This design was run with modified .lib files in place of the original ASAP7 PDK's. Gate delays, capacitances and power were changed (see the excerpt below), so these are not the results of the original ASAP7. The PDK's .lef, .gds and wire RC files are unchanged.

## src/rtl/alu_op_sequencer_pkg.sv

```systemverilog
// ----------------------------------------------------------------------------
// alu_pkg
// Shared definitions for the ALU operation sequencer: the ALU opcode
// encodings, the sequencer state enum and the opcode-class enum.
// Optional feature macro: ALU_MULDIV_EN (consumed by alu_op_classify and
// alu_op_sequencer; nothing here depends on it).
// ----------------------------------------------------------------------------
package alu_pkg;

    localparam int OPW_DEF  = 5;
    localparam int REGW_DEF = 4;

    // ALU opcode encodings
    localparam logic [4:0] OP_ADD  = 5'b00011;
    localparam logic [4:0] OP_SUB  = 5'b00100;
    localparam logic [4:0] OP_AND  = 5'b00101;
    localparam logic [4:0] OP_OR   = 5'b00110;
    localparam logic [4:0] OP_SHR  = 5'b00111;
    localparam logic [4:0] OP_SHRA = 5'b01000;
    localparam logic [4:0] OP_SHL  = 5'b01001;
    localparam logic [4:0] OP_ROR  = 5'b01010;
    localparam logic [4:0] OP_ROL  = 5'b01011;
    localparam logic [4:0] OP_MUL  = 5'b01111;
    localparam logic [4:0] OP_DIV  = 5'b10000;
    localparam logic [4:0] OP_NEG  = 5'b10001;
    localparam logic [4:0] OP_NOT  = 5'b10010;

    typedef enum logic [2:0] {
        S_IDLE  = 3'd0,
        S_LD_Y  = 3'd1,
        S_LD_Z  = 3'd2,
        S_WB_LO = 3'd3,
        S_WB_HI = 3'd4,
        S_DONE  = 3'd5
    } state_e;

    // BINARY is encoding 0 so a reset latched class reads as all-zero
    typedef enum logic [1:0] {
        CLS_BINARY  = 2'd0,
        CLS_MULDIV  = 2'd1,
        CLS_UNARY   = 2'd2,
        CLS_ILLEGAL = 2'd3
    } op_class_e;

endpackage

```

## src/rtl/alu_op_sequencer_if.sv

```systemverilog
// ----------------------------------------------------------------------------
// alu_op_sequencer_if
// Bundles the decoder handshake (start, op_in, ra, rb, rc / busy, done,
// illegal) and the datapath strobes driven toward the ALU, register file,
// Y, Z (ZHI/ZLO) and HI/LO registers.
//   master : the sequencer (consumes the request, drives all strobes)
//   slave  : the decoder/datapath side
// Optional feature macro: ALU_MULDIV_EN (no effect on this file).
// ----------------------------------------------------------------------------
interface alu_op_sequencer_if #(
    parameter int OPW  = 5,
    parameter int REGW = 4
);

    logic            start;
    logic [OPW-1:0]  op_in;
    logic [REGW-1:0] ra;
    logic [REGW-1:0] rb;
    logic [REGW-1:0] rc;

    logic            busy;
    logic            done;
    logic            illegal;
    logic [OPW-1:0]  alu_op;
    logic            r_out_en;
    logic [REGW-1:0] r_out_sel;
    logic            y_in;
    logic            z_in;
    logic            zlo_out;
    logic            zhi_out;
    logic            r_in_en;
    logic [REGW-1:0] r_in_sel;
    logic            lo_in;
    logic            hi_in;

    modport master (
        input  start, op_in, ra, rb, rc,
        output busy, done, illegal, alu_op, r_out_en, r_out_sel, y_in, z_in,
               zlo_out, zhi_out, r_in_en, r_in_sel, lo_in, hi_in
    );

    modport slave (
        output start, op_in, ra, rb, rc,
        input  busy, done, illegal, alu_op, r_out_en, r_out_sel, y_in, z_in,
               zlo_out, zhi_out, r_in_en, r_in_sel, lo_in, hi_in
    );

endinterface

```

## src/rtl/alu_op_sequencer_classify.sv

```systemverilog
// ----------------------------------------------------------------------------
// alu_op_classify
// Combinational opcode-to-class decoder.
//   op_i  : ALU opcode
//   cls_o : BINARY, MULDIV, UNARY or ILLEGAL
// Optional feature macro: ALU_MULDIV_EN. When undefined, mul/div decode
// as ILLEGAL.
// ----------------------------------------------------------------------------
module alu_op_classify
    import alu_pkg::*;
#(
    parameter int OPW = 5
) (
    input  logic [OPW-1:0] op_i,
    output op_class_e      cls_o
);

    // Every opcode not listed is unsupported
    always_comb begin
        cls_o = CLS_ILLEGAL;
        case (op_i)
            OP_ADD, OP_SUB, OP_AND, OP_OR, OP_SHR,
            OP_SHRA, OP_SHL, OP_ROR, OP_ROL:      cls_o = CLS_BINARY;
            OP_NEG, OP_NOT:                        cls_o = CLS_UNARY;
`ifdef ALU_MULDIV_EN
            OP_MUL, OP_DIV:                        cls_o = CLS_MULDIV;
`else
            OP_MUL, OP_DIV:                        cls_o = CLS_ILLEGAL;
`endif
            default:                               cls_o = CLS_ILLEGAL;
        endcase
    end

endmodule

```

## src/rtl/alu_op_sequencer.sv

```systemverilog
// ----------------------------------------------------------------------------
// alu_op_sequencer
// Steps one decoded ALU instruction through operand load (Y), compute (Z)
// and writeback (GPR or LO/HI), driving the ALU op_code and every bus and
// latch strobe.
// Ports:
//   clk    : system clock, rising edge
//   rst_n  : asynchronous active-low reset
//   bus_if : alu_op_sequencer_if.master (start/op_in/ra/rb/rc in;
//            busy/done/illegal and datapath strobes out)
// Optional feature macro: ALU_MULDIV_EN. When undefined, mul/div finish
// as illegal, WB_HI is never entered and lo_in/hi_in stay 0.
// ----------------------------------------------------------------------------
module alu_op_sequencer
    import alu_pkg::*;
#(
    parameter int OPW  = 5,
    parameter int REGW = 4
) (
    input  logic                  clk,
    input  logic                  rst_n,
    alu_op_sequencer_if.master    bus_if
);

    state_e          state_q, state_d;
    op_class_e       cls_q, cls_d, cls_w;
    logic [OPW-1:0]  op_q, op_d;
    logic [REGW-1:0] ra_q, ra_d;
    logic [REGW-1:0] rb_q, rb_d;
    logic [REGW-1:0] rc_q, rc_d;

    alu_op_classify #(.OPW(OPW)) u_classify (
        .op_i  (bus_if.op_in),
        .cls_o (cls_w)
    );

    // State and latched instruction fields
    always_ff @(posedge clk or negedge rst_n) begin
        if (!rst_n) begin
            state_q <= S_IDLE;
            cls_q   <= CLS_BINARY;
            op_q    <= '0;
            ra_q    <= '0;
            rb_q    <= '0;
            rc_q    <= '0;
        end else begin
            state_q <= state_d;
            cls_q   <= cls_d;
            op_q    <= op_d;
            ra_q    <= ra_d;
            rb_q    <= rb_d;
            rc_q    <= rc_d;
        end
    end

    // Next state; fields are captured only when a request is accepted in IDLE
    always_comb begin
        state_d = state_q;
        cls_d   = cls_q;
        op_d    = op_q;
        ra_d    = ra_q;
        rb_d    = rb_q;
        rc_d    = rc_q;
        case (state_q)
            S_IDLE: begin
                if (bus_if.start) begin
                    cls_d = cls_w;
                    op_d  = bus_if.op_in;
                    ra_d  = bus_if.ra;
                    rb_d  = bus_if.rb;
                    rc_d  = bus_if.rc;
                    case (cls_w)
                        CLS_BINARY, CLS_MULDIV: state_d = S_LD_Y;
                        CLS_UNARY:              state_d = S_LD_Z;
                        default:                state_d = S_DONE;
                    endcase
                end
            end
            S_LD_Y:  state_d = S_LD_Z;
            S_LD_Z:  state_d = S_WB_LO;
`ifdef ALU_MULDIV_EN
            S_WB_LO: state_d = (cls_q == CLS_MULDIV) ? S_WB_HI : S_DONE;
`else
            S_WB_LO: state_d = S_DONE;
`endif
            S_WB_HI: state_d = S_DONE;
            S_DONE:  state_d = S_IDLE;
            default: state_d = S_IDLE;
        endcase
    end

    // Strobes decode from state and latched fields only; at most one bus
    // driver (r_out_en, zlo_out, zhi_out) is active in any state
    always_comb begin
        bus_if.busy      = (state_q != S_IDLE);
        bus_if.done      = 1'b0;
        bus_if.illegal   = 1'b0;
        bus_if.alu_op    = '0;
        bus_if.r_out_en  = 1'b0;
        bus_if.r_out_sel = '0;
        bus_if.y_in      = 1'b0;
        bus_if.z_in      = 1'b0;
        bus_if.zlo_out   = 1'b0;
        bus_if.zhi_out   = 1'b0;
        bus_if.r_in_en   = 1'b0;
        bus_if.r_in_sel  = '0;
        bus_if.lo_in     = 1'b0;
        bus_if.hi_in     = 1'b0;
        case (state_q)
            S_LD_Y: begin
                bus_if.r_out_en  = 1'b1;
                bus_if.r_out_sel = (cls_q == CLS_MULDIV) ? ra_q : rb_q;
                bus_if.y_in      = 1'b1;
            end
            S_LD_Z: begin
                bus_if.r_out_en  = 1'b1;
                bus_if.r_out_sel = (cls_q == CLS_BINARY) ? rc_q : rb_q;
                bus_if.z_in      = 1'b1;
                bus_if.alu_op    = op_q;
            end
            S_WB_LO: begin
                bus_if.zlo_out = 1'b1;
`ifdef ALU_MULDIV_EN
                if (cls_q == CLS_MULDIV) begin
                    bus_if.lo_in = 1'b1;
                end else begin
                    bus_if.r_in_en  = 1'b1;
                    bus_if.r_in_sel = ra_q;
                end
`else
                bus_if.r_in_en  = 1'b1;
                bus_if.r_in_sel = ra_q;
`endif
            end
            S_WB_HI: begin
                bus_if.zhi_out = 1'b1;
`ifdef ALU_MULDIV_EN
                bus_if.hi_in   = 1'b1;
`endif
            end
            S_DONE: begin
                bus_if.done    = 1'b1;
                bus_if.illegal = (cls_q == CLS_ILLEGAL);
            end
            default: ;
        endcase
    end

endmodule
```

## src/flat_wrapper.sv

```systemverilog
// flat-port wrapper written by rule: the top's interface ports become plain ports
module alu_op_sequencer_flat import alu_pkg::*;
#(
    parameter int OPW  = 5,
    parameter int REGW = 4
)
  (clk, rst_n, bus_if_start, bus_if_op_in, bus_if_ra, bus_if_rb, bus_if_rc, bus_if_busy, bus_if_done, bus_if_illegal, bus_if_alu_op, bus_if_r_out_en, bus_if_r_out_sel, bus_if_y_in, bus_if_z_in, bus_if_zlo_out, bus_if_zhi_out, bus_if_r_in_en, bus_if_r_in_sel, bus_if_lo_in, bus_if_hi_in);
  alu_op_sequencer_if #(.OPW(OPW), .REGW(REGW)) bus_if_i ();
  input  logic clk;
  input  logic rst_n;
  input wire logic [$bits(bus_if_i.start)-1:0] bus_if_start;
  input wire logic [$bits(bus_if_i.op_in)-1:0] bus_if_op_in;
  input wire logic [$bits(bus_if_i.ra)-1:0] bus_if_ra;
  input wire logic [$bits(bus_if_i.rb)-1:0] bus_if_rb;
  input wire logic [$bits(bus_if_i.rc)-1:0] bus_if_rc;
  output wire logic [$bits(bus_if_i.busy)-1:0] bus_if_busy;
  output wire logic [$bits(bus_if_i.done)-1:0] bus_if_done;
  output wire logic [$bits(bus_if_i.illegal)-1:0] bus_if_illegal;
  output wire logic [$bits(bus_if_i.alu_op)-1:0] bus_if_alu_op;
  output wire logic [$bits(bus_if_i.r_out_en)-1:0] bus_if_r_out_en;
  output wire logic [$bits(bus_if_i.r_out_sel)-1:0] bus_if_r_out_sel;
  output wire logic [$bits(bus_if_i.y_in)-1:0] bus_if_y_in;
  output wire logic [$bits(bus_if_i.z_in)-1:0] bus_if_z_in;
  output wire logic [$bits(bus_if_i.zlo_out)-1:0] bus_if_zlo_out;
  output wire logic [$bits(bus_if_i.zhi_out)-1:0] bus_if_zhi_out;
  output wire logic [$bits(bus_if_i.r_in_en)-1:0] bus_if_r_in_en;
  output wire logic [$bits(bus_if_i.r_in_sel)-1:0] bus_if_r_in_sel;
  output wire logic [$bits(bus_if_i.lo_in)-1:0] bus_if_lo_in;
  output wire logic [$bits(bus_if_i.hi_in)-1:0] bus_if_hi_in;
  assign bus_if_i.start = bus_if_start;
  assign bus_if_i.op_in = bus_if_op_in;
  assign bus_if_i.ra = bus_if_ra;
  assign bus_if_i.rb = bus_if_rb;
  assign bus_if_i.rc = bus_if_rc;
  assign bus_if_busy = bus_if_i.busy;
  assign bus_if_done = bus_if_i.done;
  assign bus_if_illegal = bus_if_i.illegal;
  assign bus_if_alu_op = bus_if_i.alu_op;
  assign bus_if_r_out_en = bus_if_i.r_out_en;
  assign bus_if_r_out_sel = bus_if_i.r_out_sel;
  assign bus_if_y_in = bus_if_i.y_in;
  assign bus_if_z_in = bus_if_i.z_in;
  assign bus_if_zlo_out = bus_if_i.zlo_out;
  assign bus_if_zhi_out = bus_if_i.zhi_out;
  assign bus_if_r_in_en = bus_if_i.r_in_en;
  assign bus_if_r_in_sel = bus_if_i.r_in_sel;
  assign bus_if_lo_in = bus_if_i.lo_in;
  assign bus_if_hi_in = bus_if_i.hi_in;
  alu_op_sequencer #(.OPW(OPW), .REGW(REGW)) u_core (.clk(clk), .rst_n(rst_n), .bus_if(bus_if_i));
endmodule
```

## config.mk

```make
export PLATFORM = asap7
export DESIGN_NAME = alu_op_sequencer_flat
export DESIGN_NICKNAME = d
export VERILOG_FILES = /design/src/rtl/alu_op_sequencer_pkg.sv /design/src/rtl/alu_op_sequencer_if.sv /design/src/rtl/alu_op_sequencer_classify.sv /design/src/rtl/alu_op_sequencer.sv /design/src/flat_wrapper.sv
export SDC_FILE = /design/constraint.sdc
export NUM_CORES = 1
export LEC_CHECK = 0
export BUFFER_PORTS_ARGS = -buffer_cell BUFx2_ASAP7_75t_R
export CELL_PAD_IN_SITES_DETAIL_PLACEMENT = 1
export CELL_PAD_IN_SITES_GLOBAL_PLACEMENT = 1
export CORE_AREA = 0.8 0.8 8.1 8.3
export CORNER = TC
export CTS_BUF_LIST = BUFx4_ASAP7_75t_R
export CTS_CLUSTER_SIZE = 24
export DETAILED_ROUTE_END_ITERATION = 10
export DIE_AREA = 0 0 8.9 9.1
export PLACE_DENSITY_LB_ADDON = 0.1
export SLEW_MARGIN = 20
export SYNTH_ARGS = -nofsm -noshare
export SYNTH_HDL_FRONTEND = slang
export SYNTH_SLANG_ARGS = --single-unit
export TC_NLDM_LIB_FILES = /design/modified/asap7sc7p5t_AO_RVT_TT_nldm_211120.lib /design/modified/asap7sc7p5t_INVBUF_RVT_TT_nldm_220122.lib /design/modified/asap7sc7p5t_OA_RVT_TT_nldm_211120.lib /design/modified/asap7sc7p5t_SIMPLE_RVT_TT_nldm_211120.lib /design/modified/asap7sc7p5t_SEQ_RVT_TT_nldm_220123.lib
```

## constraint.sdc

```tcl
# times in ps, capacitances in fF
create_clock -name clk -period 269 [get_ports clk]
set_clock_uncertainty 5 [all_clocks]
set_input_delay 53.8 -clock clk [delete_from_list [all_inputs] [get_ports clk]]
set_output_delay 53.8 -clock clk [all_outputs]
set_load 3 [all_outputs]
```

## asap7_excerpts/config.mk

```make
# Excerpt of asap7/config.mk
# A value set with ?= is a default, which the design's own settings replace.
export DONT_USE_CELLS          = *x1p*_ASAP7* *xp*_ASAP7*
export DONT_USE_CELLS          += SDF* ICG*
export IO_PLACER_H             ?= M4
export IO_PLACER_V             ?= M5
export MIN_ROUTING_LAYER       ?= M2
export MIN_CLK_ROUTING_LAYER   ?= M4
export MAX_ROUTING_LAYER       ?= M7
```

## asap7_excerpts/tech.lef

```lef
# Excerpt of asap7/lef/asap7_tech_1x_201209.lef
LAYER M1
  TYPE ROUTING ;
  DIRECTION VERTICAL ;
  PITCH 0.036 ;
  WIDTH 0.018 ;
END M1
LAYER M2
  TYPE ROUTING ;
  DIRECTION HORIZONTAL ;
  WIDTH 0.018 ;
  PITCH 0.045 0.036 ;
END M2
LAYER M3
  TYPE ROUTING ;
  DIRECTION VERTICAL ;
  PITCH 0.036 ;
  WIDTH 0.018 ;
END M3
LAYER M4
  TYPE ROUTING ;
  DIRECTION HORIZONTAL ;
  PITCH 0.048 ;
  WIDTH 0.024 ;
END M4
LAYER M5
  TYPE ROUTING ;
  DIRECTION VERTICAL ;
  PITCH 0.048 ;
  WIDTH 0.024 ;
END M5
LAYER M6
  TYPE ROUTING ;
  DIRECTION HORIZONTAL ;
  PITCH 0.064 ;
  WIDTH 0.032 ;
END M6
LAYER M7
  TYPE ROUTING ;
  DIRECTION VERTICAL ;
  PITCH 0.064 ;
  WIDTH 0.032 ;
  TYPE ROUTING ;
  DIRECTION VERTICAL ;
END M7
# Excerpt of asap7/lef/asap7sc7p5t_28_R_1x_220121a.lef
SITE asap7sc7p5t
  CLASS CORE ;
  SIZE 0.054 BY 0.270 ;
END asap7sc7p5t
```

## asap7_excerpts/setRC.tcl

```tcl
# Excerpt of asap7/setRC.tcl
# Resistance in kohm and capacitance in fF, per um of wire. Final timing uses extracted values instead.
set_layer_rc -layer M2 -resistance 4.62311E-02 -capacitance 1.84542E-01
set_layer_rc -layer M3 -resistance 3.63251E-02 -capacitance 1.53955E-01
set_layer_rc -layer M4 -resistance 2.03083E-02 -capacitance 1.89434E-01
set_layer_rc -layer M5 -resistance 1.93005E-02 -capacitance 1.71593E-01
set_layer_rc -layer M6 -resistance 1.18619E-02 -capacitance 1.76146E-01
set_layer_rc -layer M7 -resistance 1.25311E-02 -capacitance 1.47030E-01
set_wire_rc -signal -resistance 3.23151E-02 -capacitance 1.73323E-01
set_wire_rc -clock -resistance 5.13971E-02 -capacitance 1.44549E-01
```

## asap7_excerpts/modified/cells.lib

```liberty
/* modified .lib: these are not the original PDK's values */
/* Excerpt of the modified library that the flow read. It holds, for a selection of cell families,
   the type with the most instances after synthesis of the first run. It also covers part of the
   worst setup path after layout of the first run. Delay tables are given for some arcs of that
   path, cut to the rows and columns near its slews and loads. Of an arc's conditions, only those
   that set its delay on the path are kept. Further tables are examples, with their first few index
   points only. Units and nominal conditions, the same in each file, are given once. Other cells,
   attributes and tables are omitted. */
/* /design/modified/asap7sc7p5t_AO_RVT_TT_nldm_211120.lib (modified) */
library (asap7sc7p5t_AO_RVT_TT_nldm_211120) {
  delay_model : table_lookup;
  capacitive_load_unit (1,ff);
  leakage_power_unit : "1pW";
  time_unit : "1ps";
  voltage_unit : "1V";
  nom_voltage : 0.7;
  lu_table_template (delay_template_7x7_x1) {
    variable_1 : input_net_transition;
    variable_2 : total_output_net_capacitance;
  }
  power_lut_template (power_template_7x7_x1) {
    variable_1 : input_transition_time;
    variable_2 : total_output_net_capacitance;
  }
  cell (AO21x1_ASAP7_75t_R) {
    area : 0.08748;
    leakage_power () {
      value : 94.6397;
    }
    pin (Y) {
      direction : output;
      function : "(A1 * A2) + (B)";
      timing () {
        related_pin : "B";
        timing_sense : positive_unate;
        timing_type : combinational;
        when : "(!A1 * A2)";
        cell_fall (delay_template_7x7_x1) {
          index_1 ("5, 10");
          index_2 ("0.72, 1.44");
          values ( \
            "14.9832, 17.1801", \
            "15.882, 18.0791" \
          );
        }
      }
      internal_power () {
        related_pin : "B";
        when : "(!A1 * !A2)";
        rise_power (power_template_7x7_x1) {
          index_1 ("5, 10, 20");
          index_2 ("0.72, 1.44, 2.88");
          values ( \
            "0.0677182, 0.0704344, 0.0726582", \
            "0.064931, 0.0674938, 0.0697993", \
            "0.0622001, 0.06436, 0.0672693" \
          );
        }
      }
    }
    pin (A1) {
      direction : input;
      capacitance : 0.394778;
    }
    pin (A2) {
      direction : input;
      capacitance : 0.404714;
    }
    pin (B) {
      direction : input;
      capacitance : 0.405223;
    }
  }
}
/* /design/modified/asap7sc7p5t_INVBUF_RVT_TT_nldm_220122.lib (modified) */
library (asap7sc7p5t_INVBUF_RVT_TT_nldm_211120) {
  lu_table_template (delay_template_7x7_x1) {
    variable_1 : input_net_transition;
    variable_2 : total_output_net_capacitance;
  }
  cell (BUFx2_ASAP7_75t_R) {
    area : 0.0729;
    leakage_power () {
      value : 87.3126;
    }
    pin (Y) {
      direction : output;
      function : "A";
    }
    pin (A) {
      direction : input;
      capacitance : 0.470166;
    }
  }
  cell (BUFx3_ASAP7_75t_R) {
    area : 0.08748;
    pin (Y) {
      direction : output;
      function : "A";
      timing () {
        related_pin : "A";
        timing_sense : positive_unate;
        timing_type : combinational;
        cell_fall (delay_template_7x7_x1) {
          index_1 ("20, 40, 80");
          index_2 ("1.44, 2.88, 5.76");
          values ( \
            "17.1776, 18.9044, 21.8188", \
            "22.0183, 23.8349, 26.846", \
            "28.7056, 30.6599, 33.8466" \
          );
        }
      }
    }
    pin (A) {
      direction : input;
      capacitance : 0.554039;
    }
  }
  cell (INVx1_ASAP7_75t_R) {
    area : 0.04374;
    leakage_power () {
      value : 39.9039;
    }
    pin (Y) {
      direction : output;
      function : "!A";
      timing () {
        related_pin : "A";
        timing_sense : negative_unate;
        timing_type : combinational;
        cell_rise (delay_template_7x7_x1) {
          index_1 ("5, 10, 20");
          index_2 ("0.72, 1.44");
          values ( \
            "5.94015, 8.46348", \
            "7.48145, 9.98967", \
            "9.97015, 13.131" \
          );
        }
      }
    }
    pin (A) {
      direction : input;
      capacitance : 0.51454;
    }
  }
}
/* /design/modified/asap7sc7p5t_OA_RVT_TT_nldm_211120.lib (modified) */
library (asap7sc7p5t_OA_RVT_TT_nldm_211120) {
  lu_table_template (delay_template_7x7_x1) {
    variable_1 : input_net_transition;
    variable_2 : total_output_net_capacitance;
  }
  cell (OAI22x1_ASAP7_75t_R) {
    area : 0.1458;
    leakage_power () {
      value : 82.6937;
    }
    pin (Y) {
      direction : output;
      function : "(!A1 * !A2) + (!B1 * !B2)";
      timing () {
        related_pin : "B1";
        timing_sense : negative_unate;
        timing_type : combinational;
        when : "(A1 * A2 * !B2)";
        cell_rise (delay_template_7x7_x1) {
          index_1 ("5, 10, 20");
          index_2 ("0.72, 1.44, 2.88");
          values ( \
            "9.72712, 11.9976, 16.4974", \
            "10.7981, 13.0745, 17.5978", \
            "12.8573, 15.1863, 19.7353" \
          );
        }
      }
    }
    pin (A1) {
      direction : input;
      capacitance : 1.03816;
    }
    pin (A2) {
      direction : input;
      capacitance : 1.17195;
    }
    pin (B1) {
      direction : input;
      capacitance : 0.949386;
    }
    pin (B2) {
      direction : input;
      capacitance : 1.08814;
    }
  }
}
/* /design/modified/asap7sc7p5t_SIMPLE_RVT_TT_nldm_211120.lib (modified) */
library (asap7sc7p5t_SIMPLE_RVT_TT_nldm_211120) {
  lu_table_template (delay_template_7x7_x1) {
    variable_1 : input_net_transition;
    variable_2 : total_output_net_capacitance;
  }
  power_lut_template (power_template_7x7_x1) {
    variable_1 : input_transition_time;
    variable_2 : total_output_net_capacitance;
  }
  cell (AND3x1_ASAP7_75t_R) {
    area : 0.08748;
    leakage_power () {
      value : 76.5776;
    }
    pin (Y) {
      direction : output;
      function : "(A * B * C)";
      timing () {
        related_pin : "C";
        timing_sense : positive_unate;
        timing_type : combinational;
        cell_fall (delay_template_7x7_x1) {
          index_1 ("10, 20");
          index_2 ("0.72, 1.44, 2.88");
          values ( \
            "17.5716, 20.3438, 25.4193", \
            "21.1069, 23.871, 28.9583" \
          );
        }
      }
    }
    pin (A) {
      direction : input;
      capacitance : 0.524882;
    }
    pin (B) {
      direction : input;
      capacitance : 0.492183;
    }
    pin (C) {
      direction : input;
      capacitance : 0.491538;
    }
  }
  cell (NAND2x1_ASAP7_75t_R) {
    area : 0.08748;
    leakage_power () {
      value : 47.4425;
    }
    pin (Y) {
      direction : output;
      function : "(!A) + (!B)";
      timing () {
        related_pin : "A";
        timing_sense : negative_unate;
        timing_type : combinational;
        cell_rise (delay_template_7x7_x1) {
          index_1 ("5, 10, 20");
          index_2 ("0.72, 1.44");
          values ( \
            "8.30168, 10.673", \
            "9.674, 12.1232", \
            "12.6006, 15.0036" \
          );
        }
      }
    }
    pin (A) {
      direction : input;
      capacitance : 0.742637;
    }
    pin (B) {
      direction : input;
      capacitance : 0.742748;
    }
  }
  cell (NOR2x1_ASAP7_75t_R) {
    area : 0.08748;
    leakage_power () {
      value : 54.1614;
    }
    pin (Y) {
      direction : output;
      function : "(!A * !B)";
      timing () {
        related_pin : "A";
        timing_sense : negative_unate;
        timing_type : combinational;
        cell_rise (delay_template_7x7_x1) {
          index_1 ("5, 10");
          index_2 ("0.72, 1.44, 2.88");
          values ( \
            "11.3953, 14.84, 21.6263", \
            "13.2414, 16.7134, 23.5349" \
          );
        }
      }
      internal_power () {
        related_pin : "B";
        rise_power (power_template_7x7_x1) {
          index_1 ("5, 10");
          index_2 ("0.72, 1.44");
          values ( \
            "0.148253, 0.151158", \
            "0.143552, 0.148023" \
          );
        }
      }
    }
    pin (A) {
      direction : input;
      capacitance : 0.941278;
    }
    pin (B) {
      direction : input;
      capacitance : 0.956149;
    }
  }
  cell (OR3x1_ASAP7_75t_R) {
    area : 0.08748;
    leakage_power () {
      value : 69.1505;
    }
    pin (Y) {
      direction : output;
      function : "(A) + (B) + (C)";
      timing () {
        related_pin : "A";
        timing_sense : positive_unate;
        timing_type : combinational;
        cell_rise (delay_template_7x7_x1) {
          index_1 ("5, 10");
          index_2 ("0.72, 1.44, 2.88");
          values ( \
            "9.31329, 11.4555, 15.5265", \
            "10.4863, 12.6244, 16.7019" \
          );
        }
      }
    }
    pin (A) {
      direction : input;
      capacitance : 0.532358;
    }
    pin (B) {
      direction : input;
      capacitance : 0.497756;
    }
    pin (C) {
      direction : input;
      capacitance : 0.498013;
    }
  }
  cell (TIEHIx1_ASAP7_75t_R) {
    area : 0.04374;
    leakage_power () {
      value : 0.333197;
    }
    pin (H) {
      direction : output;
      function : "1";
    }
  }
  cell (XOR2x2_ASAP7_75t_R) {
    area : 0.16038;
    leakage_power () {
      value : 122.04;
    }
    pin (Y) {
      direction : output;
      function : "(A * !B) + (!A * B)";
      timing () {
        related_pin : "A";
        timing_sense : positive_unate;
        timing_type : combinational;
        when : "!B";
        cell_rise (delay_template_7x7_x1) {
          index_1 ("5, 10");
          index_2 ("1.44, 2.88, 5.76");
          values ( \
            "17.47, 20.4328, 25.5106", \
            "18.3848, 21.3456, 26.4234" \
          );
        }
      }
    }
    pin (A) {
      direction : input;
      capacitance : 0.874795;
    }
    pin (B) {
      direction : input;
      capacitance : 0.923429;
    }
  }
}
/* /design/modified/asap7sc7p5t_SEQ_RVT_TT_nldm_220123.lib (modified) */
library (asap7sc7p5t_SEQ_RVT_TT_nldm_220123) {
  lu_table_template (delay_template_7x7) {
    variable_1 : input_net_transition;
    variable_2 : total_output_net_capacitance;
  }
  power_lut_template (passive_power_template_7x1) {
    variable_1 : input_transition_time;
  }
  cell (DFFASRHQNx1_ASAP7_75t_R) {
    area : 0.37908;
    leakage_power () {
      value : 124.079;
    }
    pin (QN) {
      direction : output;
      function : "IQN";
      timing () {
        related_pin : "CLK";
        timing_sense : non_unate;
        timing_type : rising_edge;
        cell_fall (delay_template_7x7) {
          index_1 ("10, 20, 40");
          index_2 ("1.44, 2.88, 5.76");
          values ( \
            "73.0266, 84.1134, 100.497", \
            "77.1246, 88.2136, 104.6", \
            "84.0359, 95.1282, 111.519" \
          );
        }
      }
    }
    pin (CLK) {
      direction : input;
      capacitance : 0.467528;
      internal_power () {
        when : "(!D * !RESETN * !SETN * !QN)";
        rise_power (passive_power_template_7x1) {
          index_1 ("5, 10, 20");
          values ( \
            "0.19759, 0.19544, 0.191829" \
          );
        }
      }
    }
    pin (D) {
      direction : input;
      capacitance : 0.567296;
    }
    pin (RESETN) {
      direction : input;
      capacitance : 0.747188;
    }
    pin (SETN) {
      direction : input;
      capacitance : 1.09024;
    }
    ff (IQN,IQNN) {
      clear : "!SETN";
      clocked_on : "CLK";
      next_state : "!D";
      preset : "!RESETN";
    }
  }
}
```

The following results are with the modified .lib, not the original.
Use of the excerpt's cells after synthesis of the first run
Cells by type: NOR2x1 (number 30, area of all instances 2.624 um^2); AO21x1 (number 28, area of all instances 2.449 um^2); DFFASRHQNx1 (number 22, area of all instances 8.340 um^2); BUFx2 (number 14, area of all instances 1.021 um^2); AND3x1 (number 10, area of all instances 0.875 um^2); INVx1 (number 10, area of all instances 0.437 um^2); OAI22x1 (number 5, area of all instances 0.729 um^2); NAND2x1 (number 5, area of all instances 0.437 um^2); BUFx3 (number 3, area of all instances 0.262 um^2); OR3x1 (number 3, area of all instances 0.262 um^2); XOR2x2 (number 2, area of all instances 0.321 um^2); TIEHIx1 (number 1, area of all instances 0.044 um^2); other types (11) (number 28, area of all instances 3.937 um^2); total (number 161, area of all instances 21.739 um^2).

Worst setup path after layout of the first run, arc by arc
Extracted parasitics: loads include the wires, and delays are computed at the effective capacitance, not at the whole load.

Path type: register to output. Launch clock arrival: 40.4 ps.

Arc by arc: DFFASRHQNx1 (timing arc CLK->QN, edge in and out rise->fall, wire delay to the input 0.0 ps, input transition 19.6 ps, load 1.77 fF, arc delay 79.5 ps); BUFx3 (timing arc A->Y, edge in and out fall->fall, wire delay to the input 0.1 ps, input transition 37.2 ps, load 4.87 fF, arc delay 25.0 ps); AND3x1 (timing arc C->Y, edge in and out fall->fall, wire delay to the input 0.6 ps, input transition 13.5 ps, load 0.48 fF, arc delay 17.9 ps); AO21x1 (timing arc B->Y, edge in and out fall->fall, wire delay to the input 0.0 ps, input transition 7.6 ps, load 1.12 fF, arc delay 16.6 ps); OAI22x1 (timing arc B1->Y, edge in and out fall->rise, wire delay to the input 0.1 ps, input transition 9.5 ps, load 0.96 fF, arc delay 11.4 ps); BUFx3 (timing arc A->Y, edge in and out rise->rise, wire delay to the input 0.1 ps, input transition 18.8 ps, load 3.14 fF, arc delay 17.6 ps).

Arrival: 209.6 ps. Required time: 210.2 ps. Slack: 0.6 ps.

The following results are with the modified .lib, not the original.
==> results of run 1 <==
cells by family (layout without fill, tap and decap cells):
kind of cell / count (synthesis) / count (layout) / synth area share
AND/OR/NAND/NOR: 53 / 54 / 0.2186
other: 2 / 24 / 0.004024
flip-flops: 22 / 22 / 0.3836
XOR/XNOR: 2 / 2 / 0.01476
buffers and inverters: 43 / 66 / 0.2025
AO/OA/AOI/OAI: 39 / 39 / 0.1764
synthesized netlist by cell type:
cell type and instances:
NOR2x1 30, AO21x1 28, DFFASRHQNx1 22, BUFx2 14
BUFx6f 13, AND3x1 10, INVx1 10, NAND2x1 5
OAI22x1 5, BUFx12f 3, BUFx3 3, OA21x2 3
OR3x1 3, AOI21x1 2, XOR2x2 2, AND2x2 1
AND2x4 1, AND3x2 1, OA211x2 1, OR4x1 1
OR5x1 1, TIEHIx1 1, TIELOx1 1
registers in the layout, indices dropped and copies added, names as in the netlist:
register        cells
u_core.op_q         5
u_core.ra_q         4
u_core.rb_q         4
u_core.rc_q         4
u_core.state_q      3
u_core.cls_q        2
layer usage:
layer,vias to the layer above,routed length (um),GRT usage
M5,0,12,0.02149
M1,571,-,-
M7,-,0,0
M6,0,0,0
M2,792,168,0.1430
M4,20,39,0.02982
M3,73,212,0.1382
how the worst max path moves through the flow:
stage                             startpoint                  end  cells past startpoint
2_1_floorplan  u_core.state_q[2]$_DFFE_PN0P_       bus_if_zlo_out                      6
3_3_place_gp   u_core.state_q[2]$_DFFE_PN0P_     bus_if_alu_op[4]                      4
3_5_place_dp   u_core.state_q[2]$_DFFE_PN0P_     bus_if_alu_op[1]                      4
4_1_cts          u_core.cls_q[0]$_DFFE_PN0P_  bus_if_r_out_sel[0]                      5
5_1_grt          u_core.cls_q[0]$_DFFE_PN0P_  bus_if_r_out_sel[0]                      5
6_report         u_core.cls_q[0]$_DFFE_PN0P_  bus_if_r_out_sel[0]                      5
report_power, final:
part	switching, mW	internal (mW)	leakage (nW)
clock network	0.0325	0.0174	0.309
logic	0.189	0.143	8.59
registers	0.0385	0.123	1.63
final cells by class:
class                      count  area (um2)  share of cell area
timing repair buffer          52       4.126              0.1650
tap                           54       1.575             0.06297
tie                           24       1.050             0.04198
clock inverter                 1     0.08748            0.003499
inverter                      10      0.4666             0.01866
multi-input combinational     95       9.054              0.3621
sequential                    22       8.340              0.3335
clock buffer                   3      0.3062             0.01224
worst register-to-register path: cells and delay by family, from the launching register on:
family | cells | stage delay (ps)
AOI/OAI and AO/OA | 1 | 19
buffers and inverters | 1 | 22
DFF | 1 | 77
and+or+nand+nor | 3 | 114
through the flow:
stage | area, um2 | total power [mW] | utilization | hold WS, ps
3_3_place_gp | 23.74 | 0.4629 | 0.4466 | 52.50
5_1_grt | 25.00 | 0.5704 | 0.4705 | 1.519
6_report | 25.00 | 0.5432 | 0.4705 | -0.4500
2_1_floorplan | 22.70 | 0.5044 | - | 22.98
4_1_cts | 24.29 | 0.5257 | 0.4571 | 3.431
3_5_place_dp | 23.74 | 0.4687 | 0.4466 | 53.34
timing repair:
item                                    in CTS  in global routing
setup buffers                                0                  6
gates resized for setup                      5                 13
endpoints found under the setup margin      14                 17
pin swaps                                    1                  2
hold buffers                                 0                  0
cloned                                       1                  0
==> flow_summary.json, run 1 <==
{
  "status": "complete, but fails checks",
  "violations": "hold timing",
  "first_pass_iters": 2,
  "finalNonFillerCells": 261,
  "reg2reg_depth": 5,
  "wire_per_inst_um": 1.659,
  "crit_top_cell": "BUFx3",
  "initial_core_util": 0.4091,
  "nNetsFinal": 228,
  "drc": 0,
  "fin_tns_setup_ps": 0,
  "grt_pass1_wl_um": 678,
  "htreeDepth": 1,
  "wirelength_um": 433,
  "area_delta_synth_final_pct": 15.02,
  "netlist.area_leader.share": 0.3836,
  "grt_max_degree": 38,
  "worstPathCellList": "BUFx3 > AND3x1 > AO21x1 > OAI22x1 > BUFx3",
  "path_clk_slew_ps": 22,
  "overflow": 0,
  "cp-end-kind": "output port",
  "avgViaCountPerCell": 5.579,
  "slew_headroom": 0.7320,
  "hold_viol_final": 1,
  "ant_nets": 0,
  "yosys.area.top_type": "DFFASRHQNx1",
  "cp.required_ps": 210,
  "layout_commonest_cell": "NOR2x1",
  "ys_types": 23,
  "rows": 27,
  "r2r-end": "u_core.rc_q[1]$_DFFE_PN0P_",
  "die_w_um": 8.900,
  "crit_family": "flip-flops",
  "synth_area_per_cell_um2": 0.1350,
  "clk_latency_ps": 41,
  "clkSinkCount": 22,
  "cts_tree": "built",
  "start_kind": "register",
  "place_inst": 250,
  "grt_pass1_vias": 1454,
  "post-dp-hpwl_um": 318.2,
  "grt_util_all_layers": 0.06823,
  "cp_num_buf_inv": 2,
  "drv_slew": 0,
  "ctsRootBufferMaster": "BUFx4",
  "pre_cts_ws_ps": 24.15,
  "die_y_um": 9.100,
  "finalCritPeriodShare": 0.9980,
  "synth.yosys.seq_area_share": 0.3836,
  "rsz0062_at_grt": "true",
  "gp_congestion": 0.5282,
  "pin_count": 44,
  "tightest_slew_ps": 85.77,
  "netlist_area_um2": 21.74,
  "synth_area_leaders": "DFFASRHQNx1 38%, NOR2x1 12%, AO21x1 11%, BUFx6f 8.7%, BUFx2 4.7%",
  "crit_path_max_incr_delay_ps": 79,
  "cts_buffers": 3,
  "diodes": 0,
  "ir_worst_vdd_uv": 3068,
  "yosysWarnings": 1,
  "fmax_ghz": 3.725,
  "num_vias": 1456,
  "final_layout_size_suffix_gt1_frac": 0.3430,
  "dieArea_um2": 80.99,
  "slowest_stage": "DFFASRHQNx1",
  "drt_iter0_drc": 26,
  "path_class": "reg2out",
  "hold_ws_ps": -0.4500,
  "synth_cells": 161,
  "critical_path.max_fanout": 7,
  "fillCellCount": 403,
  "r2r_setup_slack_ps": 31,
  "critPathArrivalTime_ps": 210,
  "setup_ws_ps": 0.5511,
  "powerDensity_nw_per_um2": 21720,
  "hold_class": "in2async",
  "clockBufferDepth": 2,
  "period_needed_ps": 268.4,
  "port_buffers": 41,
  "ys_ff_latch": 22,
  "fp.coreArea_um2": 53.14,
  "layout.cells.most_common_list": "30 x NOR2x1, 29 x BUFx2, 28 x AO21x1",
  "r2r_start": "u_core.state_q[2]$_DFFE_PN0P_",
  "max_cap_violations": 0,
  "setup-violations-final": 0,
  "leakagePower_nw": 10.54
}
No activity file was read; power rests on OpenSTA's default activity.
==> run 2, diff against run 1 <==
--- a/config.mk
+++ b/config.mk
@@ -5,6 +5,7 @@
 export SDC_FILE = /design/constraint.sdc
 export NUM_CORES = 1
 export LEC_CHECK = 0
+export ABC_AREA = 1
 export BUFFER_PORTS_ARGS = -buffer_cell BUFx2_ASAP7_75t_R
 export CELL_PAD_IN_SITES_DETAIL_PLACEMENT = 1
 export CELL_PAD_IN_SITES_GLOBAL_PLACEMENT = 1
The following results are with the modified .lib, not the original.
==> run 2 against run 1 <==
Compared with the run above:
- the run ends with setup timing unresolved
- worst setup slack lost 5.1 ps
- cell count grew 17%
- core utilization rose by 6.9 points
- power rose by 0.55%
- combinational power about the same
- critical path depth increased by 1
- maximum frequency shrank 1.9%
- wire length is 12% higher
- register-to-register slack got worse by 7 ps
- via count up 16%
- clock-buffer cell count unchanged
==> flow_summary.json, run 2 <==
{
  "fp.coreArea_um2": 53.14,
  "hold_ws_ps": 0.9696,
  "synth_adder_area_share": 0,
  "initial_core_util": 0.4055,
  "multi_input_area_um2": 10.34,
  "rsz0062_at_grt": "true",
  "rows": 27,
  "synth_xor_area_frac": 0,
  "post-dp-hpwl_um": 373.3,
  "wire_per_inst_um": 1.587,
  "synthTopCellsByCount": "37 x INVx1, 25 x OR3x1, 22 x DFFASRHQNx1",
  "slowest_stage": "DFFASRHQNx1",
  "critical_path.max_fanout": 6,
  "final_layout_size_suffix_gt1_frac": 0.3267,
  "gp_congestion": 0.5332,
  "dieArea_um2": 80.99,
  "setup_ws_ps": -4.581,
  "worstPathCellList": "INVx2 > BUFx6f > OR3x2 > AOI21x1 > AO21x1 > BUFx3",
  "synth_compound_area_frac": 0.2456,
  "tightest_slew_ps": 78.10,
  "synth.yosys.seq_area_share": 0.3870,
  "port_buffers": 41,
  "fillCellCount": 413,
  "ys_types": 22,
  "ant_nets": 0,
  "reg2reg_depth": 8,
  "ys_ff_latch": 22,
  "clkSinkCount": 22,
  "async_flop_share": 1.000,
  "grt_pass1_vias": 1793,
  "overflow": 0,
  "fmax_ghz": 3.655,
  "critPathArrivalTime_ps": 215,
  "violations": "setup timing",
  "period_needed_ps": 273.6,
  "num_vias": 1691,
  "grt_pass1_wl_um": 816,
  "slew_headroom": 0.7559,
  "cts_tree": "built",
  "drt_iter0_drc": 33,
  "first_pass_iters": 3,
  "diodes": 0,
  "setup-violations-final": 7,
  "crit_path_max_incr_delay_ps": 76,
  "synth-simple-area-share": 0.2253,
  "yosys.area.top_type": "DFFASRHQNx1",
  "drc": 0,
  "area_delta_synth_final_pct": 33.15,
  "hold_viol_final": 0,
  "layout.cells.most_common_list": "37 x BUFx3, 34 x INVx1, 24 x BUFx2",
  "path_class": "reg2out",
  "hold_class": "in2async",
  "path_clk_slew_ps": 19,
  "synth_most_common_cell": "INVx1",
  "die_w_um": 8.900,
  "layout_commonest_cell": "BUFx3",
  "synth_area_leaders": "DFFASRHQNx1 39%, OR3x1 10%, OAI21x1 9.7%, AOI21x1 8.1%, INVx1 7.5%",
  "start_kind": "register",
  "ir_worst_vdd_uv": 3451,
  "nNetsFinal": 272,
  "cts_hold_buffers": 0,
  "htreeDepth": 1,
  "drv_slew": 0,
  "seq_area_um2": 8.340,
  "cp-end-kind": "output port",
  "power_uw": 546.2,
  "avgViaCountPerCell": 5.544,
  "netlist_area_um2": 21.55,
  "ctsRootBufferMaster": "BUFx4",
  "die_y_um": 9.100,
  "powerDensity_nw_per_um2": 19040,
  "wirelength_um": 484,
  "cts_buffers": 3,
  "synth-main-ff-cell": "DFFASRHQNx1",
  "synth_area_per_cell_um2": 0.1224,
  "leakagePower_nw": 13.01,
  "clockBufferDepth": 2,
  "max_cap_violations": 0,
  "clk_latency_ps": 40,
  "largest-register": "u_core.op_q",
  "synth_comb_area_leader": "compound AO/OA/AOI/OAI gates",
  "grt_max_degree": 23,
  "largest_reg_flops": 5,
  "pin_count": 44,
  "cp.required_ps": 210,
  "status": "complete, but fails checks",
  "finalCritPeriodShare": 1.017,
  "netlist.area_leader.share": 0.3870,
  "yosysWarnings": 1,
  "grt_util_all_layers": 0.08124,
  "synth_cells": 176
}
[run 2: cell types whose count changed after synthesis, moves of 5 or more]
cell     change
OR3x1       +22
AOI21x1     +13
AO21x1      -19
OAI21x1     +18
AND3x1       -9
INVx1       +27
NOR2x1      -24
NAND2x1      +6
BUFx6f      -11
OAI22x1      -5
[run 2: kinds of logic (layout without fill, tap and decap cells)]
family | Yosys count | in the layout
buf+inv | 53 | 105
compound gates | 47 | 47
flops | 22 | 22
other cells | 2 | 24
simple gates | 52 | 53
[run 2: layout make-up]
cell class | instances | area share
Multi-Input combinational cell | 100 | 0.3603
Tap cell | 54 | 0.05488
Clock inverter | 1 | 0.002033
Inverter | 38 | 0.06098
Sequential cell | 22 | 0.2907
Timing Repair Buffer | 63 | 0.1839
Clock buffer | 3 | 0.01067
Tie cell | 24 | 0.03659
[run 2: final timing paths]
check | start | end | slack [ps]
max in group asynchronous | rst_n | u_core.state_q[0]$_DFFE_PN0P_ | 233
hold / removal | rst_n | u_core.op_q[3]$_DFFE_PN0P_ | 1
min in group clk | bus_if_rb[1] | u_core.rb_q[1]$_DFFE_PN0P_ | 21
setup reg to reg | u_core.state_q[0]$_DFFE_PN0P_ | u_core.state_q[1]$_DFFE_PN0P_ | 25
hold reg to reg | u_core.rc_q[1]$_DFFE_PN0P_ | u_core.rc_q[1]$_DFFE_PN0P_ | 61
setup / recovery | u_core.state_q[2]$_DFFE_PN0P_ | bus_if_r_out_sel[2] | -5
[run 2: worst max-delay path: cells and delay by family, from the launching register on]
family	cells	cell delay, ps
compound gates	2	22
simple gates	1	30
flops	1	76
buf+inv	3	45
[run 2: routing by layer]
layer  wire length, um  track usage
M2                 176       0.1653
M5                  26      0.03416
M3                 238       0.1713
M6                   0            0
M7                   0            0
M4                  43      0.02416
[run 2: per-stage QoR]
| step | setup slack (ps) | utilization | std cells | TNS [ps] | cell area (um2) |
|---|---|---|---|---|---|
| floorplan | 15.08 | - | 198 | 0 | 22.51 |
| global placement | 25.40 | 0.5012 | 287 | 0 | 26.64 |
| detailed placement | 19.28 | 0.5012 | 287 | 0 | 26.64 |
| CTS | -5.016 | 0.5295 | 301 | -21.81 | 28.14 |
| global route | -13.65 | 0.5399 | 305 | -138.4 | 28.69 |
| finish | -4.581 | 0.5399 | 305 | -25.03 | 28.69 |
[run 2: where the power goes]
group	switching, mW	internal, mW	total, mW
Sequential	0.0429	0.122	0.165
Clock	0.0299	0.0167	0.0466
Combinational	0.195	0.140	0.335
Total	0.267	0.279	0.546
[run 2: timing repair]
| item | in CTS | in global routing |
|---|---|---|
| hold endpoints to repair | 0 | 0 |
| setup buffers | 9 | 4 |
| gates cloned | 1 | 0 |
| endpoints found under the setup margin | 13 | 19 |
| resized for setup | 15 | 11 |
| pin swaps | 3 | 4 |
==> run 3, diff against run 2 <==
--- a/config.mk
+++ b/config.mk
@@ -15,6 +15,7 @@
 export CTS_CLUSTER_SIZE = 24
 export DETAILED_ROUTE_END_ITERATION = 10
 export DIE_AREA = 0 0 8.9 9.1
+export MAX_ROUTING_LAYER = M5
 export PLACE_DENSITY_LB_ADDON = 0.1
 export SLEW_MARGIN = 20
 export SYNTH_ARGS = -nofsm -noshare
The following results are with the modified .lib, not the original.
==> run 3 against run 2 <==
Compared with the run above:
- the flow still finishes with violations (setup timing)
- sequential power about the same
- register-to-register slack better by 2 ps
- global-route usage up 1.8 points
- core utilization down 0.22 points
- via count down 0.89%
- first-iteration DRC count down 9.1%
- combinational power down 1%
- sequential share of layout area up 0.12 points
- design area down 0.41%
- critical endpoint is now bus_if_r_out_sel[1]
- largest cell class unchanged
==> flow_summary.json, run 3 (synthesis results as in run 2) <==
{
  "status": "complete, but fails checks",
  "violations": "setup timing",
  "cts_buffers": 3,
  "fp.coreArea_um2": 53.14,
  "worstPathCellList": "BUFx3 > OR3x2 > AOI21x1 > AO21x1 > BUFx3",
  "crit_path_max_incr_delay_ps": 83,
  "reg2reg_depth": 8,
  "drt_iter0_drc": 30,
  "htreeDepth": 1,
  "initial_core_util": 0.4055,
  "r2r-end": "u_core.rc_q[1]$_DFFE_PN0P_",
  "seqPwrFrac": 0.308,
  "pin_count": 44,
  "gp_congestion": 0.5784,
  "cp-end-kind": "output port",
  "grt_max_degree": 23,
  "rows": 27,
  "largest_reg_flops": 5,
  "setup_ws_ps": -6.199,
  "route.m3.wl_um": 236,
  "critical_path.max_fanout": 6,
  "grt_pass1_vias": 1759,
  "drv_slew": 0,
  "dieArea_um2": 80.99,
  "slew_headroom": 0.7487,
  "diodes": 0,
  "r2r_setup_slack_ps": 26,
  "clkSinkCount": 22,
  "pre_cts_ws_ps": 20.02,
  "clkPwrFrac": 0.083,
  "p_int_uw": 277.0,
  "hold_class": "in2async",
  "path_class": "reg2out",
  "path_clk_slew_ps": 18,
  "ctsRootBufferMaster": "BUFx4",
  "layout.cells.most_common_list": "34 x INVx1, 30 x BUFx3, 29 x BUFx2",
  "p_switching_uw": 264.4,
  "port_buffers": 41,
  "drt-m2-wl_um": 167,
  "clk_latency_ps": 40,
  "largest-register": "u_core.op_q",
  "clockBufferDepth": 2,
  "max_cap_violations": 0,
  "layout_commonest_cell": "INVx1",
  "wire_per_inst_um": 1.533,
  "critPathArrivalTime_ps": 216,
  "powerDensity_nw_per_um2": 18950,
  "grt_pass1_wl_um": 785,
  "cp.required_ps": 210,
  "period_needed_ps": 275.2,
  "die_y_um": 9.100,
  "drc": 0,
  "slowest_stage": "DFFASRHQNx1",
  "hold_viol_final": 0,
  "overflow": 0,
  "num_vias": 1676,
  "first_pass_iters": 3,
  "final_layout_size_suffix_gt1_frac": 0.3200,
  "nNetsFinal": 271,
  "combPwrFrac": 0.609,
  "wl_m4_um": 38,
  "finalCritPeriodShare": 1.023,
  "post-dp-hpwl_um": 373.9,
  "crit_top_cell": "BUFx3",
  "fmax_ghz": 3.634,
  "setup.worst_path.start": "u_core.state_q[0]$_DFFE_PN0P_",
  "wirelength_um": 466,
  "hold_ws_ps": 1.409,
  "ant_nets": 0,
  "switching_share": 0.4884,
  "die_w_um": 8.900,
  "ir_worst_vdd_uv": 4389,
  "r2r_start": "u_core.state_q[0]$_DFFE_PN0P_",
  "tightest_slew_ps": 80.41,
  "rsz0062_at_grt": "true",
  "leakagePower_nw": 12.81,
  "avgViaCountPerCell": 5.513,
  "cts_tree": "built",
  "start_kind": "register",
  "area_delta_synth_final_pct": 32.61,
  "setup-violations-final": 11,
  "grt_util_all_layers": 0.09903
}
run 3: cell count changes in the layout (fill, tap and decap cells not counted), sizes merged:
cell | previous run | this run
BUF | 66 | 65
run 3: cell type report:
type	count	area [um2]
tie cells	24	1.050
clock inverters	1	0.05832
well taps	54	1.575
inverters	38	1.750
multi-input cells	100	10.32
flip-flops and latches	22	8.340
clock buffers	3	0.3062
repair buffers	62	5.176
fillers	415	24.57
run 3: how the worst max path moves through the flow:
stage | to | depth (start not counted)
final | bus_if_r_out_sel[1] | 5
after detailed placement | bus_if_r_out_sel[1] | 5
after floorplan | bus_if_r_out_sel[0] | 6
after global placement | bus_if_r_out_sel[2] | 5
after CTS | bus_if_r_out_sel[1] | 5
after global routing | bus_if_alu_op[1] | 4
run 3: per-layer routing:
layer,global-route usage,part of all wire,vias up
M1,-,-,682
M2,0.1562,0.36,889
M3,0.1680,0.51,83
M4,0.01799,0.082,22
M5,0.02590,0.052,0
M6,-,0,0
M7,-,0,-
run 3: repair_timing:
item                                   in CTS  in global routing
hold buffers                                0                  0
resized for setup                          12                 10
pin swaps                                   1                  8
endpoints found under the hold margin       0                  0
setup endpoints to repair                  13                 19
setup buffers                               8                  4
cloned                                      1                  0
run 3: worst max-delay path: cells and delay by family, from the launching register on:
kind,cells,cell delay (ps)
compound gates,2,22
simple gates,1,31
buf+inv,2,39
flops,1,83
run 3: power by group through the flow:
| stage | logic (mW) | registers (mW) | clock network, mW |
|---|---|---|---|
| 2_1_floorplan | 0.226 | 0.163 | 0 |
| 3_3_place_gp | 0.272 | 0.171 | 0 |
| 3_5_place_dp | 0.278 | 0.173 | 0 |
| 4_1_cts | 0.312 | 0.167 | 0.0460 |
| 5_1_grt | 0.350 | 0.171 | 0.0489 |
| 6_report | 0.330 | 0.167 | 0.0450 |
run 3: stage by stage:
step / std cells / power [mW] / utilization / TNS, ps / area, um2
after CTS: 300 / 0.5250 / 0.5262 / -41.69 / 27.96
after global routing: 304 / 0.5698 / 0.5377 / -160.5 / 28.58
after detailed placement: 287 / 0.4508 / 0.5012 / 0 / 26.64
final: 304 / 0.5414 / 0.5377 / -40.02 / 28.58
after floorplan: 198 / 0.3887 / - / 0 / 22.51
after global placement: 287 / 0.4434 / 0.5012 / 0 / 26.64
